This run uses the ASAP7 PDK with modified .lib files. The gates' delay, capacitance and power values were changed, so the results differ from those of the original ASAP7. The other PDK files (.lef, .gds, wire RC) are unchanged.

### src/rtl/alu_sequencer.sv
// Single-issue front end for the 4-bit ALU: accepts an instruction, reads RF operands, writes back the ALU result.
// Latency 2 cycles accept-to-result; in_ready stays low until the result handshake, so res_ready stalls new issue but not writeback.
// Optional ALU_SEQ_DIVZ_CHECK_EN: DIV by zero suppresses writeback, returns 4'hF and raises err for the response.
module alu_sequencer #(
   parameter logic [3:0] RF_INIT = 4'h0
) (
   input  logic        clk,
   input  logic        rst_n,
   input  logic        in_valid,
   output logic        in_ready,
   input  logic [11:0] in_instr,
   output logic [2:0]  alu_oc,
   output logic [3:0]  alu_a,
   output logic [3:0]  alu_b,
   input  logic [3:0]  alu_f,
   output logic        res_valid,
   input  logic        res_ready,
   output logic [3:0]  res_data,
   output logic [1:0]  res_rd,
   output logic        busy,
   output logic        err
);

   typedef enum logic [1:0] {
      S_IDLE = 2'd0,
      S_EXEC = 2'd1,
      S_RESP = 2'd2
   } state_t;

   localparam logic [2:0] OC_DIV = 3'b011;

   state_t      state;
   state_t      state_nxt;
   logic        ld_q;
   logic [1:0]  rd_q;
   logic [3:0]  imm_q;
   logic [3:0]  rf [4];
   logic        accept;
   logic        divz;
   logic        wb_en;
   logic [3:0]  result;

   always_ff @(posedge clk or negedge rst_n) begin
      if (!rst_n) begin
         state <= S_IDLE;
      end else begin
         state <= state_nxt;
      end
   end

   always_comb begin
      state_nxt = state;
      case (state)
         S_IDLE:  if (in_valid) state_nxt = S_EXEC;
         S_EXEC:  state_nxt = S_RESP;
         S_RESP:  if (res_ready) state_nxt = S_IDLE;
         default: state_nxt = S_IDLE;
      endcase
   end

   always_comb begin
      in_ready = 1'b0;
      busy     = 1'b1;
      if (state == S_IDLE) begin
         in_ready = 1'b1;
         busy     = 1'b0;
      end
   end

   assign accept = in_valid & in_ready;

`ifdef ALU_SEQ_DIVZ_CHECK_EN
   assign divz = !ld_q && (alu_oc == OC_DIV) && (alu_b == 4'h0);
`else
   assign divz = 1'b0;
`endif

   assign result = ld_q ? imm_q : (divz ? 4'hF : alu_f);
   assign wb_en  = (state == S_EXEC) && !divz;

   always_ff @(posedge clk or negedge rst_n) begin
      if (!rst_n) begin
         ld_q      <= 1'b0;
         rd_q      <= 2'd0;
         imm_q     <= 4'h0;
         alu_oc    <= 3'd0;
         alu_a     <= 4'h0;
         alu_b     <= 4'h0;
         res_valid <= 1'b0;
         res_data  <= 4'h0;
         res_rd    <= 2'd0;
         for (int i = 0; i < 4; i++) begin
            rf[i] <= RF_INIT;
         end
      end else begin
         // ALU drive registers update only on accept, so they hold outside EXEC
         if (accept) begin
            ld_q   <= in_instr[11];
            rd_q   <= in_instr[7:6];
            imm_q  <= in_instr[3:0];
            alu_oc <= in_instr[10:8];
            alu_a  <= rf[in_instr[5:4]];
            alu_b  <= rf[in_instr[3:2]];
         end
         if (state == S_EXEC) begin
            res_data  <= result;
            res_rd    <= rd_q;
            res_valid <= 1'b1;
         end else if ((state == S_RESP) && res_ready) begin
            res_valid <= 1'b0;
         end
         if (wb_en) begin
            rf[rd_q] <= result;
         end
      end
   end

`ifdef ALU_SEQ_DIVZ_CHECK_EN
   always_ff @(posedge clk or negedge rst_n) begin
      if (!rst_n) begin
         err <= 1'b0;
      end else if (state == S_EXEC) begin
         err <= divz;
      end else if ((state == S_RESP) && res_ready) begin
         err <= 1'b0;
      end
   end
`else
   assign err = 1'b0;
`endif

endmodule
### config.mk
export PLATFORM = asap7
export DESIGN_NAME = alu_sequencer
export DESIGN_NICKNAME = d
export VERILOG_FILES = /design/src/rtl/alu_sequencer.sv
export SDC_FILE = /design/constraint.sdc
export NUM_CORES = 1
export LEC_CHECK = 0
export BC_NLDM_LIB_FILES = /design/modified/asap7sc7p5t_AO_RVT_FF_nldm_211120.lib /design/modified/asap7sc7p5t_INVBUF_RVT_FF_nldm_220122.lib /design/modified/asap7sc7p5t_OA_RVT_FF_nldm_211120.lib /design/modified/asap7sc7p5t_SIMPLE_RVT_FF_nldm_211120.lib /design/modified/asap7sc7p5t_SEQ_RVT_FF_nldm_220123.lib
export CAP_MARGIN = 15
export CORE_MARGIN = 1
export CORE_UTILIZATION = 35
export CORNER = BC
export CTS_CLUSTER_SIZE = 28
export DETAILED_ROUTE_END_ITERATION = 16
export DONT_BUFFER_PORTS = 1
export GPL_TIMING_DRIVEN = 0
export PLACE_DENSITY_LB_ADDON = 0.15
export SYNTH_ARGS = -nofsm -noshare
export SYNTH_HDL_FRONTEND = slang
export SYNTH_SLANG_ARGS = --single-unit
### constraint.sdc
# times in ps, capacitances in fF
create_clock -name clk -period 260 [get_ports clk]
set_input_delay 52 -clock clk [delete_from_list [all_inputs] [get_ports clk]]
set_output_delay 52 -clock clk [all_outputs]
set_load 2 [all_outputs]
### asap7_excerpts/config.mk
# Some lines of asap7/config.mk
# The design's config.mk overrides what is set with ?=.
export DONT_USE_CELLS          = *x1p*_ASAP7* *xp*_ASAP7*
export DONT_USE_CELLS          += SDF* ICG*
export PLACE_DENSITY ?= 0.60
export MIN_ROUTING_LAYER       ?= M2
export MIN_CLK_ROUTING_LAYER   ?= M4
export MAX_ROUTING_LAYER       ?= M7
### asap7_excerpts/tech.lef
# Some lines of asap7/lef/asap7_tech_1x_201209.lef
LAYER M1
  TYPE ROUTING ;
  DIRECTION VERTICAL ;
  PITCH 0.036 ;
  WIDTH 0.018 ;
END M1
LAYER M2
  TYPE ROUTING ;
  DIRECTION HORIZONTAL ;
  WIDTH 0.018 ;
  PITCH 0.045 0.036 ;
END M2
LAYER M3
  TYPE ROUTING ;
  DIRECTION VERTICAL ;
  PITCH 0.036 ;
  WIDTH 0.018 ;
END M3
LAYER M4
  TYPE ROUTING ;
  DIRECTION HORIZONTAL ;
  PITCH 0.048 ;
  WIDTH 0.024 ;
END M4
LAYER M5
  TYPE ROUTING ;
  DIRECTION VERTICAL ;
  PITCH 0.048 ;
  WIDTH 0.024 ;
END M5
LAYER M6
  TYPE ROUTING ;
  DIRECTION HORIZONTAL ;
  PITCH 0.064 ;
  WIDTH 0.032 ;
END M6
LAYER M7
  TYPE ROUTING ;
  DIRECTION VERTICAL ;
  PITCH 0.064 ;
  WIDTH 0.032 ;
  TYPE ROUTING ;
  DIRECTION VERTICAL ;
END M7
# Some lines of asap7/lef/asap7sc7p5t_28_R_1x_220121a.lef
SITE asap7sc7p5t
  CLASS CORE ;
  SIZE 0.054 BY 0.270 ;
END asap7sc7p5t
### asap7_excerpts/setRC.tcl
# Some lines of asap7/setRC.tcl
# Resistance in kohm and capacitance in fF, per um of wire. Final timing uses extracted values instead.
set_layer_rc -layer M2 -resistance 4.62311E-02 -capacitance 1.84542E-01
set_layer_rc -layer M3 -resistance 3.63251E-02 -capacitance 1.53955E-01
set_layer_rc -layer M4 -resistance 2.03083E-02 -capacitance 1.89434E-01
set_layer_rc -layer M5 -resistance 1.93005E-02 -capacitance 1.71593E-01
set_layer_rc -layer M6 -resistance 1.18619E-02 -capacitance 1.76146E-01
set_layer_rc -layer M7 -resistance 1.25311E-02 -capacitance 1.47030E-01
set_wire_rc -signal -resistance 3.23151E-02 -capacitance 1.73323E-01
set_wire_rc -clock -resistance 5.13971E-02 -capacitance 1.44549E-01
### asap7_excerpts/modified/cells.lib
/* modified .lib: these are not the original PDK's values */
/* Excerpt of the modified library that the flow read. Cells: for some kinds of gate, the type with
   the most total area after synthesis of run 1. It also covers part of the worst setup path after
   synthesis of run 1. Some of that path's arcs have their delay table, with only the index points
   near the path's slews and loads. Of an arc's conditions, only those that set its delay on the
   path are kept. Further tables are examples, with their first few index points only. Units and
   nominal conditions, the same in each file, are given once. Other cells, attributes and tables are
   omitted. */
/* /design/modified/asap7sc7p5t_AO_RVT_FF_nldm_211120.lib (modified) */
library (asap7sc7p5t_AO_RVT_FF_nldm_211120) {
  delay_model : table_lookup;
  capacitive_load_unit (1,ff);
  leakage_power_unit : "1pW";
  time_unit : "1ps";
  voltage_unit : "1V";
  nom_voltage : 0.77;
  lu_table_template (delay_template_7x7_x1) {
    variable_1 : input_net_transition;
    variable_2 : total_output_net_capacitance;
  }
  cell (AO21x1_ASAP7_75t_R) {
    area : 0.08748;
    leakage_power () {
      value : 104.159;
    }
    pin (Y) {
      direction : output;
      function : "(A1 * A2) + (B)";
      max_capacitance : 46.08;
    }
    pin (A1) {
      direction : input;
      capacitance : 0.570407;
    }
    pin (A2) {
      direction : input;
      capacitance : 0.583439;
    }
    pin (B) {
      direction : input;
      capacitance : 0.583706;
    }
  }
  cell (AO21x2_ASAP7_75t_R) {
    area : 0.10206;
    pin (Y) {
      direction : output;
      function : "(A1 * A2) + (B)";
      max_capacitance : 92.16;
      timing () {
        related_pin : "B";
        timing_sense : positive_unate;
        timing_type : combinational;
        when : "(!A1 * !A2)";
        cell_rise (delay_template_7x7_x1) {
          index_1 ("10, 20");
          index_2 ("1.44, 2.88");
          values ( \
            "13.8576, 16.1364", \
            "16.6424, 18.9093" \
          );
        }
      }
    }
    pin (A1) {
      direction : input;
      capacitance : 0.570064;
    }
    pin (A2) {
      direction : input;
      capacitance : 0.584713;
    }
    pin (B) {
      direction : input;
      capacitance : 0.584946;
    }
  }
}
/* /design/modified/asap7sc7p5t_INVBUF_RVT_FF_nldm_220122.lib (modified) */
library (asap7sc7p5t_INVBUF_RVT_FF_nldm_211120) {
  lu_table_template (delay_template_7x7_x1) {
    variable_1 : input_net_transition;
    variable_2 : total_output_net_capacitance;
  }
  cell (BUFx12f_ASAP7_75t_R) {
    area : 0.26244;
    leakage_power () {
      value : 887.162;
    }
    pin (Y) {
      direction : output;
      function : "A";
      max_capacitance : 368.64;
      timing () {
        related_pin : "A";
        timing_sense : positive_unate;
        timing_type : combinational;
        cell_fall (delay_template_7x7_x1) {
          index_1 ("10, 20");
          index_2 ("5.76, 11.52");
          values ( \
            "21.0593, 23.7166", \
            "25.6343, 28.3121" \
          );
        }
      }
    }
    pin (A) {
      direction : input;
      capacitance : 2.5237;
    }
  }
  cell (INVx1_ASAP7_75t_R) {
    area : 0.04374;
    leakage_power () {
      value : 72.7341;
    }
    pin (Y) {
      direction : output;
      function : "!A";
      max_capacitance : 46.08;
      timing () {
        related_pin : "A";
        timing_sense : negative_unate;
        timing_type : combinational;
        cell_rise (delay_template_7x7_x1) {
          index_1 ("5, 10");
          index_2 ("0.72, 1.44, 2.88");
          values ( \
            "5.5599, 7.67398, 11.8137", \
            "7.14212, 9.4742, 13.5953" \
          );
        }
      }
    }
    pin (A) {
      direction : input;
      capacitance : 0.704227;
    }
  }
}
/* /design/modified/asap7sc7p5t_OA_RVT_FF_nldm_211120.lib (modified) */
library (asap7sc7p5t_OA_RVT_FF_nldm_211120) {
  lu_table_template (delay_template_7x7_x1) {
    variable_1 : input_net_transition;
    variable_2 : total_output_net_capacitance;
  }
  power_lut_template (power_template_7x7_x1) {
    variable_1 : input_transition_time;
    variable_2 : total_output_net_capacitance;
  }
  cell (OA21x2_ASAP7_75t_R) {
    area : 0.10206;
    leakage_power () {
      value : 207.188;
    }
    pin (Y) {
      direction : output;
      function : "(A1 * B) + (A2 * B)";
      max_capacitance : 92.16;
      timing () {
        related_pin : "A1";
        timing_sense : positive_unate;
        timing_type : combinational;
        cell_rise (delay_template_7x7_x1) {
          index_1 ("5, 10, 20");
          index_2 ("1.44, 2.88, 5.76");
          values ( \
            "21.9343, 25.4833, 31.5623", \
            "23.9839, 27.5337, 33.608", \
            "27.9134, 31.4266, 37.4886" \
          );
        }
      }
      internal_power () {
        related_pin : "B";
        when : "(!A1 * A2)";
        rise_power (power_template_7x7_x1) {
          index_1 ("5, 10");
          index_2 ("1.44, 2.88, 5.76");
          values ( \
            "0.13266, 0.138799, 0.14564", \
            "0.129055, 0.134787, 0.141992" \
          );
        }
      }
    }
    pin (A1) {
      direction : input;
      capacitance : 0.513236;
    }
    pin (A2) {
      direction : input;
      capacitance : 0.538247;
    }
    pin (B) {
      direction : input;
      capacitance : 0.528146;
    }
  }
}
/* /design/modified/asap7sc7p5t_SIMPLE_RVT_FF_nldm_211120.lib (modified) */
library (asap7sc7p5t_SIMPLE_RVT_FF_nldm_250407) {
  lu_table_template (delay_template_7x7) {
    variable_1 : input_net_transition;
    variable_2 : total_output_net_capacitance;
  }
  power_lut_template (power_template_7x7) {
    variable_1 : input_transition_time;
    variable_2 : total_output_net_capacitance;
  }
  cell (AND3x4_ASAP7_75t_R) {
    area : 0.20412;
    cell_leakage_power : 277.951;
    leakage_power () {
      value : 277.951;
    }
    pin (Y) {
      direction : output;
      function : "(A * B * C)";
      max_capacitance : 184.32;
      timing () {
        related_pin : "B";
        timing_sense : positive_unate;
        timing_type : combinational;
        cell_fall (delay_template_7x7) {
          index_1 ("40, 80");
          index_2 ("2.88, 5.76");
          values ( \
            "49.4278, 53.6575", \
            "64.0068, 68.5952" \
          );
        }
      }
    }
    pin (A) {
      direction : input;
      capacitance : 1.02014;
    }
    pin (B) {
      direction : input;
      capacitance : 0.978267;
    }
    pin (C) {
      direction : input;
      capacitance : 1.01162;
    }
  }
  cell (NAND2x1_ASAP7_75t_R) {
    area : 0.08748;
    cell_leakage_power : 160.65;
    leakage_power () {
      value : 160.65;
    }
    pin (Y) {
      direction : output;
      function : "(!A) + (!B)";
      max_capacitance : 46.08;
      timing () {
        related_pin : "A";
        timing_sense : negative_unate;
        timing_type : combinational;
        cell_rise (delay_template_7x7) {
          index_1 ("5, 10, 20");
          index_2 ("0.72, 1.44, 2.88");
          values ( \
            "11.7875, 14.8309, 20.7469", \
            "14.2788, 17.3405, 23.2967", \
            "18.6873, 22.3302, 28.5213" \
          );
        }
      }
      internal_power () {
        related_pin : "B";
        rise_power (power_template_7x7) {
          index_1 ("5, 10, 20");
          index_2 ("0.72, 1.44, 2.88");
          values ( \
            "0.139856, 0.152907, 0.16485", \
            "0.127557, 0.13888, 0.152052", \
            "0.123209, 0.129983, 0.139071" \
          );
        }
      }
    }
    pin (A) {
      direction : input;
      capacitance : 1.01424;
    }
    pin (B) {
      direction : input;
      capacitance : 1.01572;
    }
  }
  cell (NOR2x1_ASAP7_75t_R) {
    area : 0.08748;
    cell_leakage_power : 58.7173;
    leakage_power () {
      value : 58.7173;
    }
    pin (Y) {
      direction : output;
      function : "(!A * !B)";
      max_capacitance : 46.08;
      timing () {
        related_pin : "B";
        timing_sense : negative_unate;
        timing_type : combinational;
        cell_rise (delay_template_7x7) {
          index_1 ("10, 20");
          index_2 ("0.72, 1.44, 2.88");
          values ( \
            "7.49777, 9.6187, 13.5106", \
            "9.30113, 12.1405, 16.6958" \
          );
        }
      }
    }
    pin (A) {
      direction : input;
      capacitance : 1.06765;
    }
    pin (B) {
      direction : input;
      capacitance : 1.08211;
    }
  }
  cell (OR4x1_ASAP7_75t_R) {
    area : 0.10206;
    cell_leakage_power : 125.654;
    leakage_power () {
      value : 125.654;
    }
    pin (Y) {
      direction : output;
      function : "(A) + (B) + (C) + (D)";
      max_capacitance : 46.08;
      timing () {
        related_pin : "A";
        timing_sense : positive_unate;
        timing_type : combinational;
        cell_rise (delay_template_7x7) {
          index_1 ("5, 10");
          index_2 ("0.72, 1.44, 2.88");
          values ( \
            "8.86081, 10.6903, 14.1214", \
            "10.1269, 11.9586, 15.3997" \
          );
        }
      }
    }
    pin (A) {
      direction : input;
      capacitance : 0.538683;
    }
    pin (B) {
      direction : input;
      capacitance : 0.503189;
    }
    pin (C) {
      direction : input;
      capacitance : 0.502114;
    }
    pin (D) {
      direction : input;
      capacitance : 0.516963;
    }
  }
  cell (TIEHIx1_ASAP7_75t_R) {
    area : 0.04374;
    cell_leakage_power : 1.98915;
    leakage_power () {
      value : 1.98915;
    }
    pin (H) {
      direction : output;
      function : "1";
    }
  }
}
/* /design/modified/asap7sc7p5t_SEQ_RVT_FF_nldm_220123.lib (modified) */
library (asap7sc7p5t_SEQ_RVT_FF_nldm_220123) {
  lu_table_template (delay_template_7x7) {
    variable_1 : input_net_transition;
    variable_2 : total_output_net_capacitance;
  }
  power_lut_template (passive_power_template_7x1) {
    variable_1 : input_transition_time;
  }
  cell (DFFASRHQNx1_ASAP7_75t_R) {
    area : 0.37908;
    leakage_power () {
      value : 265.033;
    }
    pin (QN) {
      direction : output;
      function : "IQN";
      max_capacitance : 46.08;
      timing () {
        related_pin : "CLK";
        timing_sense : non_unate;
        timing_type : rising_edge;
        cell_fall (delay_template_7x7) {
          index_1 ("5, 10");
          index_2 ("5.76, 11.52");
          values ( \
            "94.735, 120.835", \
            "97.3138, 123.413" \
          );
        }
      }
    }
    pin (CLK) {
      direction : input;
      capacitance : 0.422648;
      internal_power () {
        when : "(!D * !RESETN * !SETN * !QN)";
        rise_power (passive_power_template_7x1) {
          index_1 ("5, 10, 20");
          values ( \
            "0.20739, 0.204389, 0.201483" \
          );
        }
      }
    }
    pin (D) {
      direction : input;
      capacitance : 0.52368;
    }
    pin (RESETN) {
      direction : input;
      capacitance : 0.674444;
    }
    pin (SETN) {
      direction : input;
      capacitance : 0.978146;
    }
    ff (IQN,IQNN) {
      clear : "!SETN";
      clocked_on : "CLK";
      next_state : "!D";
      preset : "!RESETN";
    }
  }
}
The following results are with the modified .lib, not the original.
Use of the excerpt's cells after synthesis of run 1
Instances and area
  DFFASRHQNx1: number 43, area 16.300 µm²
  OA21x2: number 30, area 3.062 µm²
  NAND2x1: number 23, area 2.012 µm²
  NOR2x1: number 21, area 1.837 µm²
  AO21x1: number 18, area 1.575 µm²
  INVx1: number 32, area 1.400 µm²
  AO21x2: number 9, area 0.919 µm²
  OR4x1: number 7, area 0.714 µm²
  BUFx12f: number 2, area 0.525 µm²
  AND3x4: number 1, area 0.204 µm²
  TIEHIx1: number 1, area 0.044 µm²
  types not in the excerpt (13): number 31, area 3.499 µm²
  all cells: number 218, area 32.091 µm²

Worst setup path after synthesis of run 1, arc by arc
No wires, ideal clock.
Launch
  path type: flip-flop to flip-flop
  launch clock arrival: 0.0 ps
Arcs
  DFFASRHQNx1: pins CLK->QN, edges rise->fall, input transition 0.0 ps, fanout 7, output load 6.51 fF, cell delay 95.6 ps
  AND3x4: pins B->Y, edges fall->fall, input transition 73.8 ps, fanout 2, output load 3.53 fF, cell delay 62.8 ps
  BUFx12f: pins A->Y, edges fall->fall, input transition 18.9 ps, fanout 10, output load 7.85 fF, cell delay 26.1 ps
  BUFx12f: pins A->Y, edges fall->fall, input transition 11.9 ps, fanout 10, output load 10.31 fF, cell delay 24.0 ps
  NOR2x1: pins B->Y, edges fall->rise, input transition 13.4 ps, fanout 1, output load 0.58 fF, cell delay 7.6 ps
  AO21x2: pins B->Y, edges rise->rise, input transition 13.1 ps, fanout 1, output load 0.52 fF, cell delay 13.3 ps
End of the path
  arrival time: 229.4 ps
  data required time: 235.4 ps
  path slack: 6.0 ps

The following results are with the modified .lib, not the original.
==> reports/metrics.cfg, run 1 <==
[yosys]
syn_area_sq_um = 32.09
yosys_register_bits = 43
ys_seq_area_share_pct = 50.80
synth_comb_area_leader = compound AO/OA/AOI/OAI gates
ys_types = 24
synthSimpleGateAreaFrac_pct = 16.99
synthXorXnorAreaFrac_pct = 0
synthAdderAreaFrac_pct = 0
syn_area_per_cell_sq_um = 0.1472
synth_compound_area_share_pct = 22.40
yosys_warnings = 1
synthCells = 218

[cells_and_area]
fin_cells = 360
diodes = 0
syn_to_final_growth_pct = 20.49
post-route-cell-area_sq_um = 38.67
fin_nets = 310
drive_above_1_share_pct = 33.45
layout_common_cells = DFFASRHQNx1 (43), TIEHIx1 (43), INVx1 (31)

[clocking]
cts_buffers = 5
cts.sinks = 43
cts_tree = done
worstSkewPairLatency_ps = 61
htree_levels = 2
clock_path_buffers = 2
cts_root_buffer = BUFx2
clk_pin_slew_worst_paths_ps = 38

[detailed_routing]
ant_nets = 0
viasPerCell = 5.914
drt_wl_total_um = 624
wl_m3_um = 283
wl_m4_um = 48
m2_length_um = 270
wl_per_cell_um = 1.733
drt_pass1_iterations = 2
num_vias = 2129
drc_errors = 0
first_iter_violations = 54

[sta]
fin_crit_ps = 269.2
worst_slack_ps = -9.222
setup_tns_ps = -9.222
tightest_slew_ps = 182.4
rsz0062_at_grt = yes
period_share_pct = 103.5
hold_viol = 0
clock_skew_ps = 5.562
fmax_mhz = 3714
max_slew_margin_pct = 42.99
drv_slew = 0
setup_viol = 1

[power_and_ir_drop]
pwr-share-seq_pct = 37.4
switching_power_w = 0.0004482
p_comb_share_pct = 51.3
leakage_nw = 27.88
p_int_w = 0.0005226
p_sw_share_pct = 46.17
power.total_w = 0.0009708
power_density_nw_per_um2 = 25110
ir_worst_vdd_v = 0.004274
pwr-share-clk_pct = 11.3

[global_route]
track_usage_pct = 5.785
grt-ovfl-total = 0
grt_pass1_vias = 1901
grt_max_degree = 44
grt_pass1_wl_um = 991

[critical_path]
startpoint_type = flip-flop
rrSetupSlack_ps = 5
ff2ff_path_depth = 5
arrival_ps = 217
cp.required_ps = 208
end_kind = output pin
critical_path_class = reg -> out
crit_fanout = 5

[floorplanning]
dieHeight_um = 11.58
initial_core_util_pct = 35.73
row_count = 35
die_width_um = 11.58
core-area_sq_um = 89.81
die-area_sq_um = 134.0
pin_count = 41

[place]
dp.cells = 330
place.gp.congestion = 0.5112
io_buffers = 0
place_ws_ps = -8.216
dpl_cell_area_sq_um = 35.97
dp_hpwl_um = 449.4

[min_path]
min_path_type = in -> async

[flow_run]
cap_violations = 0

[outcome]
violations = negative setup slack
status = complete, but fails checks

## critical path, cell delays in order (launching register included)
cell and delay (ps):
DFFASRHQNx1 103, NAND2x2 41, INVx2 12
## final timing paths
kind	from	endpoint
min in group clk	in_instr[3]	imm_q[3]$_DFFE_PN0P_
worst max register to register	state[0]$_DFFE_PN0P_	imm_q[2]$_DFFE_PN0P_
worst min register to register	res_valid$_DFFE_PN0P_	res_valid$_DFFE_PN0P_
worst max-delay path	state[0]$_DFFE_PN0P_	in_ready
worst min-delay path	rst_n	rf[11]$_DFFE_PN0P_
max in group asynchronous	rst_n	alu_a[2]$_DFFE_PN0P_
## repair_timing
action,4_1_cts,5_1_grt
pin swaps,1,2
hold buffers,20,0
setup endpoints to repair,18,17
endpoints found under the hold margin,54,0
setup buffers,4,2
resized for setup,7,3
## Yosys cell counts
master | count | area, sq um
DFFASRHQNx1 | 43 | 16.30
INVx1 | 32 | 1.400
OA21x2 | 30 | 3.062
NAND2x1 | 23 | 2.012
NOR2x1 | 21 | 1.837
AO21x1 | 18 | 1.575
AO21x2 | 9 | 0.9185
OA222x2 | 8 | 1.400
OR4x1 | 7 | 0.7144
BUFx3 | 6 | 0.5249
BUFx2 | 4 | 0.2916
OR3x1 | 4 | 0.3499
BUFx12f | 2 | 0.5249
AND3x1 | 1 | 0.08748
AND3x4 | 1 | 0.2041
AND4x1 | 1 | 0.1021
AOI21x1 | 1 | 0.1166
BUFx4f | 1 | 0.1166
BUFx6f | 1 | 0.1458
INVx2 | 1 | 0.05832
NAND2x2 | 1 | 0.1458
OAI21x1 | 1 | 0.1166
TIEHIx1 | 1 | 0.04374
TIELOx1 | 1 | 0.04374
## layer usage
layer  vias to the layer above  part of all wire, %  GRT usage (%)
M6                           0                    0              0
M1                         816                    -              -
M4                          22                  7.7          2.289
M3                          98                   45          10.82
M5                           0                  3.5          1.755
M7                           -                    0              0
M2                        1193                   43          13.62
## layout make-up
| type | count | area [sq um] |
|---|---|---|
| fillers | 480 | 51.15 |
| clock buffers | 7 | 0.6853 |
| tie cells | 44 | 1.925 |
| repair buffers | 26 | 1.983 |
| well taps | 70 | 2.041 |
| multi-input cells | 126 | 12.76 |
| inverters | 33 | 1.502 |
| plain buffers | 11 | 1.473 |
| flip-flops and latches | 43 | 16.30 |
## kinds of logic (layout without fill, tap and decap cells)
logic type      Yosys count  count (layout)
buf+inv                  47              77
simple gates             59              59
other cells               2              44
flops                    43              43
compound gates           67              67
## sequential cells by signal (all words and copies together) (netlist names)
| name | count |
|---|---|
| alu_a | 4 |
| rf | 16 |
| res_data | 4 |
| ld_q | 1 |
| rd_q | 2 |
| res_valid | 1 |
| alu_oc | 3 |
| alu_b | 4 |
| res_rd | 2 |
| state | 2 |
| imm_q | 4 |
## per-stage QoR
stage          hold slack [ps]  utilization [%]
2_1_floorplan            23.60                -
3_3_place_gp             27.07            40.05
3_5_place_dp             26.47            40.05
4_1_cts                  7.114            43.05
5_1_grt                  5.378            43.05
6_report                 3.080            43.05
## power by group through the flow
| stage | Clock [W] | Sequential [W] | Combinational, W |
|---|---|---|---|
| 6_report | 0.000110 | 0.000363 | 0.000498 |
| 3_5_place_dp | 0 | 0.000372 | 0.000465 |
| 2_1_floorplan | 0 | 0.000362 | 0.000410 |
| 3_3_place_gp | 0 | 0.000370 | 0.000463 |
| 4_1_cts | 0.000112 | 0.000364 | 0.000499 |
| 5_1_grt | 0.000118 | 0.000371 | 0.000529 |
Note: power is estimated with default switching activity, not from simulation.
==> run 2: changes to the inputs <==
--- a/config.mk
+++ b/config.mk
@@ -6,13 +6,13 @@
 export NUM_CORES = 1
 export LEC_CHECK = 0
 export BC_NLDM_LIB_FILES = /design/modified/asap7sc7p5t_AO_RVT_FF_nldm_211120.lib /design/modified/asap7sc7p5t_INVBUF_RVT_FF_nldm_220122.lib /design/modified/asap7sc7p5t_OA_RVT_FF_nldm_211120.lib /design/modified/asap7sc7p5t_SIMPLE_RVT_FF_nldm_211120.lib /design/modified/asap7sc7p5t_SEQ_RVT_FF_nldm_220123.lib
+export BUFFER_PORTS_ARGS = -buffer_cell BUFx4_ASAP7_75t_R
 export CAP_MARGIN = 15
 export CORE_MARGIN = 1
 export CORE_UTILIZATION = 35
 export CORNER = BC
 export CTS_CLUSTER_SIZE = 28
 export DETAILED_ROUTE_END_ITERATION = 16
-export DONT_BUFFER_PORTS = 1
 export GPL_TIMING_DRIVEN = 0
 export PLACE_DENSITY_LB_ADDON = 0.15
 export SYNTH_ARGS = -nofsm -noshare
The following results are with the modified .lib, not the original.
==> reports/metrics.cfg, run 2 (synthesized netlist as in run 1, its figures left out) <==
[critical_path]
max_stage_delay_ps = 86  ; was 103 ps
crit_fanout = 3  ; was 5
cp_cell_sequence = BUFx6f > NAND2x2 > INVx2 > BUFx6f  ; was NAND2x2 > INVx2
startpoint_type = flip-flop  ; unchanged
cp.required_ps = 208  ; about the same
arrival_ps = 225  ; was 217 ps
critPathBufInv = 3  ; was 1
critPathTopFamily = flip-flops  ; unchanged
cp_common_cell = BUFx6f
end_kind = output pin  ; unchanged
critical_path_class = reg -> out  ; unchanged
slowest_stage = DFFASRHQNx1  ; unchanged

[cells_and_area]
final_util_pct = 47.60  ; was 43.05%
largest-register = rf  ; unchanged
largest_reg_flops = 16  ; unchanged
drive_above_1_share_pct = 42.63  ; was 33.45%
layout_common_cells = DFFASRHQNx1 (43), TIEHIx1 (43), BUFx4 (35)  ; was DFFASRHQNx1 (43), TIEHIx1 (43), INVx1 (31)
fin_cells = 389  ; was 360
fin_nets = 338  ; was 310
diodes = 0  ; unchanged
post-route-cell-area_sq_um = 42.75  ; was 38.67 sq um
syn_to_final_growth_pct = 33.21  ; was 20.49%

[place]
io_buffers = 37  ; was 0
dpl_cell_area_sq_um = 39.75  ; was 35.97 sq um
place.gp.congestion = 0.5145  ; was 0.5112
dp_hpwl_um = 456.3  ; was 449.4 um
dp.cells = 367  ; was 330

[sta]
clock_skew_ps = 7.185  ; was 5.562 ps
period_share_pct = 106.7  ; was 103.5%
worst_slack_ps = -17.48  ; was -9.222 ps
max_slew_margin_pct = 67.63  ; was 42.99%
fin_crit_ps = 277.5  ; was 269.2 ps
hold_viol = 0  ; unchanged
drv_slew = 0  ; unchanged
setup_viol = 11  ; was 1
fmax_mhz = 3604  ; was 3714 MHz
tightest_slew_ps = 103.6  ; was 182.4 ps
rsz0062_at_grt = yes  ; unchanged

[clocking]
cts_tree = done  ; unchanged
htree_levels = 2  ; unchanged
cts.sinks = 43  ; unchanged
clk_pin_slew_worst_paths_ps = 41  ; was 38 ps
worstSkewPairLatency_ps = 62  ; was 61 ps
cts_root_buffer = BUFx2  ; unchanged
clock_path_buffers = 2  ; unchanged
cts_buffers = 5  ; unchanged

[floorplanning]
initial_core_util_pct = 35.73  ; unchanged
die_width_um = 11.58  ; unchanged
dieHeight_um = 11.58  ; unchanged
die-area_sq_um = 134.0  ; unchanged
row_count = 35  ; unchanged
pin_count = 41  ; unchanged
core-area_sq_um = 89.81  ; unchanged

[power_and_ir_drop]
power.total_w = 0.001099  ; was 0.0009708 W
leakage_nw = 34.02  ; was 27.88 nW
ir_worst_vdd_v = 0.004448  ; was 0.004274 V
power_density_nw_per_um2 = 25720  ; was 25110 nW/um^2

[outcome]
status = complete, but fails checks  ; unchanged
violations = negative setup slack  ; unchanged

[global_route]
grt_max_degree = 44  ; unchanged
track_usage_pct = 5.996  ; was 5.785%
grt_pass1_vias = 2006  ; was 1901
grt_pass1_wl_um = 1020  ; was 991 um
grt-ovfl-total = 0  ; unchanged

[detailed_routing]
wl_m4_um = 47  ; was 48 um
first_iter_violations = 64  ; was 54
top_layer = M5  ; unchanged
wl_m3_um = 312  ; was 283 um
drt_pass1_iterations = 5  ; was 2
num_vias = 2209  ; was 2129
ant_nets = 0  ; unchanged
viasPerCell = 5.679  ; was 5.914
wl_per_cell_um = 1.632  ; was 1.733 um
drc_errors = 0  ; unchanged
drt_wl_total_um = 635  ; was 624 um
m2_length_um = 261  ; was 270 um

[flow_run]
cap_violations = 0  ; unchanged

[min_path]
min_path_type = in -> reg  ; was in -> async

[run 2: cell types whose count changed in the layout (fill, tap and decap cells not counted), sizes merged]
cell  previous run  this run
BUF             44        73
[run 2: stage by stage]
| stage | setup slack, ps | TNS (ps) | hold WS [ps] |
|---|---|---|---|
| 6_report | -17.48 | -79.29 | 3.388 |
| 4_1_cts | -19.02 | -56.70 | 2.471 |
| 5_1_grt | -29.11 | -216.1 | 0.1175 |
| 3_3_place_gp | -5.318 | -38.52 | 61.75 |
| 3_5_place_dp | -5.759 | -35.92 | 61.30 |
| 2_1_floorplan | 6.031 | 0 | 23.60 |
[run 2: final timing paths]
check	startpoint	to	slack, ps	cells past startpoint
hold / removal	in_instr[6]	rd_q[0]$_DFFE_PN0P_	3	2
hold reg to reg	res_valid$_DFFE_PN0P_	res_valid$_DFFE_PN0P_	62	1
setup / recovery	state[1]$_DFFE_PN0P_	in_ready	-17	4
max in group asynchronous	rst_n	rf[6]$_DFFE_PN0P_	215	2
min in group asynchronous	rst_n	alu_a[2]$_DFFE_PN0P_	7	2
setup reg to reg	state[0]$_DFFE_PN0P_	imm_q[2]$_DFFE_PN0P_	-8	6
[run 2: power breakdown]
group / leakage (nW) / switching, W / internal (W)
registers: 7.13 / 0.0000895 / 0.000274
logic: 26.2 / 0.000326 / 0.000305
clock network: 0.739 / 0.0000705 / 0.0000338
[run 2: cell type report]
type	instances	area, sq um
fill	504	47.06
multi-input combinational	126	13.25
clock buffer	8	0.6561
timing repair buffer	54	5.555
buffer	11	1.531
tap	70	2.041
sequential	43	16.30
inverter	33	1.487
tie	44	1.925
[run 2: timing repair]
item | CTS | global route
gates cloned | 3 | 1
setup buffers | 5 | 6
endpoints found under the setup margin | 18 | 39
gates resized for setup | 11 | 15
hold buffers | 1 | 1
pin swaps | 1 | 9
endpoints found under the hold margin | 43 | 1
[run 2: layer usage]
layer | up-vias | global-route usage (%)
M7 | - | 0
M6 | 0 | 0
M5 | 0 | 1.570
M4 | 16 | 2.200
M3 | 103 | 11.80
M2 | 1217 | 13.81
M1 | 873 | -
==> run 3: changes to the inputs <==
==> constraint.sdc (replaced) <==
# times in ps, capacitances in fF
create_clock -name clk -period 270 [get_ports clk]
set_input_delay 54 -clock clk [delete_from_list [all_inputs] [get_ports clk]]
set_output_delay 54 -clock clk [all_outputs]
set_load 2 [all_outputs]
The following results are with the modified .lib, not the original.
==> reports/metrics.cfg, run 3 (synthesized netlist as in run 1, its figures left out) <==
[power_and_ir_drop]
power_density_nw_per_um2 = 24410  ; was 25720 nW/um^2
ir_worst_vdd_v = 0.004023  ; was 0.004448 V
p_int_w = 0.0005636  ; was 0.0006137 W
pwr-share-seq_pct = 34.5  ; was 33.1%
p_sw_share_pct = 44.07  ; was 44.18%
pwr-share-clk_pct = 9.9  ; was 9.5%
leakage_nw = 31.78  ; was 34.02 nW
switching_power_w = 0.0004441  ; was 0.0004857 W
p_comb_share_pct = 55.6  ; was 57.4%

[sta]
worst_slack_ps = -8.768  ; was -17.48 ps
max_slew_margin_pct = 67.34  ; was 67.63%
setup_viol = 2  ; was 11
period_share_pct = 103.2
clock_skew_ps = 6.398  ; was 7.185 ps
fmax_mhz = 3587
fin_crit_ps = 278.8
rsz0062_at_grt = yes  ; unchanged
drv_slew = 0  ; unchanged
tightest_slew_ps = 104.5  ; was 103.6 ps
hold_viol = 0  ; unchanged

[cells_and_area]
fin_nets = 331  ; was 338
drive_above_1_share_pct = 37.82  ; was 42.63%
syn_to_final_growth_pct = 28.67  ; was 33.21%
post-route-cell-area_sq_um = 41.29  ; was 42.75 sq um
diodes = 0  ; unchanged
largest-register = rf  ; unchanged
largest_reg_flops = 16  ; unchanged
final_util_pct = 45.97  ; was 47.60%
layout_common_cells = DFFASRHQNx1 (43), TIEHIx1 (43), BUFx4 (36)  ; was DFFASRHQNx1 (43), TIEHIx1 (43), BUFx4 (35)

[detailed_routing]
num_vias = 2186  ; was 2209
drt_pass1_iterations = 3  ; was 5
wl_m3_um = 300  ; was 312 um
drt_wl_total_um = 627  ; was 635 um
viasPerCell = 5.723  ; was 5.679
wl_per_cell_um = 1.641  ; was 1.632 um
ant_nets = 0  ; unchanged
drc_errors = 0  ; unchanged
top_layer = M5  ; unchanged
wl_m4_um = 47  ; unchanged
first_iter_violations = 75  ; was 64
m2_length_um = 261  ; unchanged

[floorplanning]
die_width_um = 11.58  ; unchanged
row_count = 35  ; unchanged
die-area_sq_um = 134.0  ; unchanged
pin_count = 41  ; unchanged
core-area_sq_um = 89.81  ; unchanged
initial_core_util_pct = 35.73  ; unchanged
dieHeight_um = 11.58  ; unchanged

[clocking]
worstSkewPairLatency_ps = 61  ; was 62 ps
cts_tree = done  ; unchanged
clock_path_buffers = 2  ; unchanged
htree_levels = 2  ; unchanged
clk_pin_slew_worst_paths_ps = 40  ; was 41 ps
cts_buffers = 5  ; unchanged
cts.sinks = 43  ; unchanged
cts_root_buffer = BUFx2  ; unchanged

[critical_path]
crit-reg2reg-capture = alu_b[0]$_DFFE_PN0P_  ; was imm_q[2]$_DFFE_PN0P_
critical_path_class = reg -> out  ; unchanged
startpoint_type = flip-flop  ; unchanged
end_kind = output pin  ; unchanged
arrival_ps = 225  ; about the same
rrSetupSlack_ps = 7  ; was -8 ps
crit_fanout = 3  ; unchanged
r2r-start = state[0]$_DFFE_PN0P_  ; unchanged
ff2ff_path_depth = 4  ; was 6
cp.required_ps = 216  ; was 208 ps

[place]
place.gp.congestion = 0.5145  ; unchanged
place_ws_ps = 4.241  ; was -5.759 ps
io_buffers = 37  ; unchanged
dpl_cell_area_sq_um = 39.75  ; unchanged
dp_hpwl_um = 456.3  ; unchanged

[global_route]
track_usage_pct = 5.865  ; was 5.996%
grt_max_degree = 44  ; unchanged
grt-ovfl-total = 0  ; unchanged
grt_pass1_vias = 1978  ; was 2006
grt_pass1_wl_um = 999  ; was 1020 um

[min_path]
hold_start = in_instr[10]  ; was in_instr[6]
min_path_type = in -> reg  ; unchanged
min_path_cells = 2  ; unchanged
min_to = alu_oc[2]$_DFFE_PN0P_  ; was rd_q[0]$_DFFE_PN0P_

[outcome]
status = complete, but fails checks  ; unchanged
violations = negative setup slack  ; unchanged

[flow_run]
cap_violations = 0  ; unchanged

[run 3: power by group through the flow]
| stage | Combinational [W] | Clock (W) | Sequential (W) |
|---|---|---|---|
| after CTS | 0.000556 | 0.000104 | 0.000348 |
| after floorplan | 0.000395 | 0 | 0.000349 |
| after global routing | 0.000597 | 0.000110 | 0.000355 |
| final | 0.000560 | 0.000100 | 0.000347 |
| after global placement | 0.000527 | 0 | 0.000356 |
| after detailed placement | 0.000531 | 0 | 0.000357 |
[run 3: what timing repair did]
item,in CTS,in global routing
setup endpoints to repair,12,10
setup buffers,4,0
endpoints found under the hold margin,43,0
hold buffers,1,0
pin swaps,0,1
resized for setup,5,4
cloned,0,2
[run 3: worst max path at each step]
stage                               startpoint                   end  slack [ps]  cells after the start
final                     state[1]$_DFFE_PN0P_              in_ready          -9                      4
after global routing      state[1]$_DFFE_PN0P_              in_ready         -21                      4
after CTS                 state[1]$_DFFE_PN0P_              in_ready         -11                      4
after detailed placement  state[0]$_DFFE_PN0P_  alu_b[2]$_DFFE_PN0P_           4                      3
after global placement    state[0]$_DFFE_PN0P_  alu_b[2]$_DFFE_PN0P_           5                      3
after floorplan           state[0]$_DFFE_PN0P_   rd_q[0]$_DFFE_PN0P_          16                      5
[run 3: final cells by class]
cell class                 instances  area [sq um]
clock buffer                       8        0.6561
sequential                        43         16.30
tie                               44         1.925
fill                             511         48.52
inverter                          33         1.473
multi-input combinational        126         12.70
timing repair buffer              44         4.505
tap                               70         2.041
buffer                            14         1.691
[run 3: worst max-delay path: stages, from the launching register on]
cell and delay (ps):
DFFASRHQNx1 86, BUFx6f 31, NAND2x2 19, INVx2 9, BUFx6f 20
[run 3: per-stage QoR]
step	hold WS [ps]	instances	total power, W	setup TNS (ps)
after floorplan	25.60	260	0.0007438	0
after global placement	61.75	367	0.0008834	0
after detailed placement	61.30	367	0.0008877	0
after CTS	4.471	380	0.001008	-20.82
after global routing	1.833	382	0.001063	-40.27
final	6.704	382	0.001008	-16.28
[run 3: per-layer routing]
layer | vias to the layer above | global-route usage, %
M3 | 108 | 11.58
M6 | 0 | 0
M4 | 20 | 2.200
M1 | 859 | -
M7 | - | 0
M2 | 1199 | 13.40
M5 | 0 | 1.570
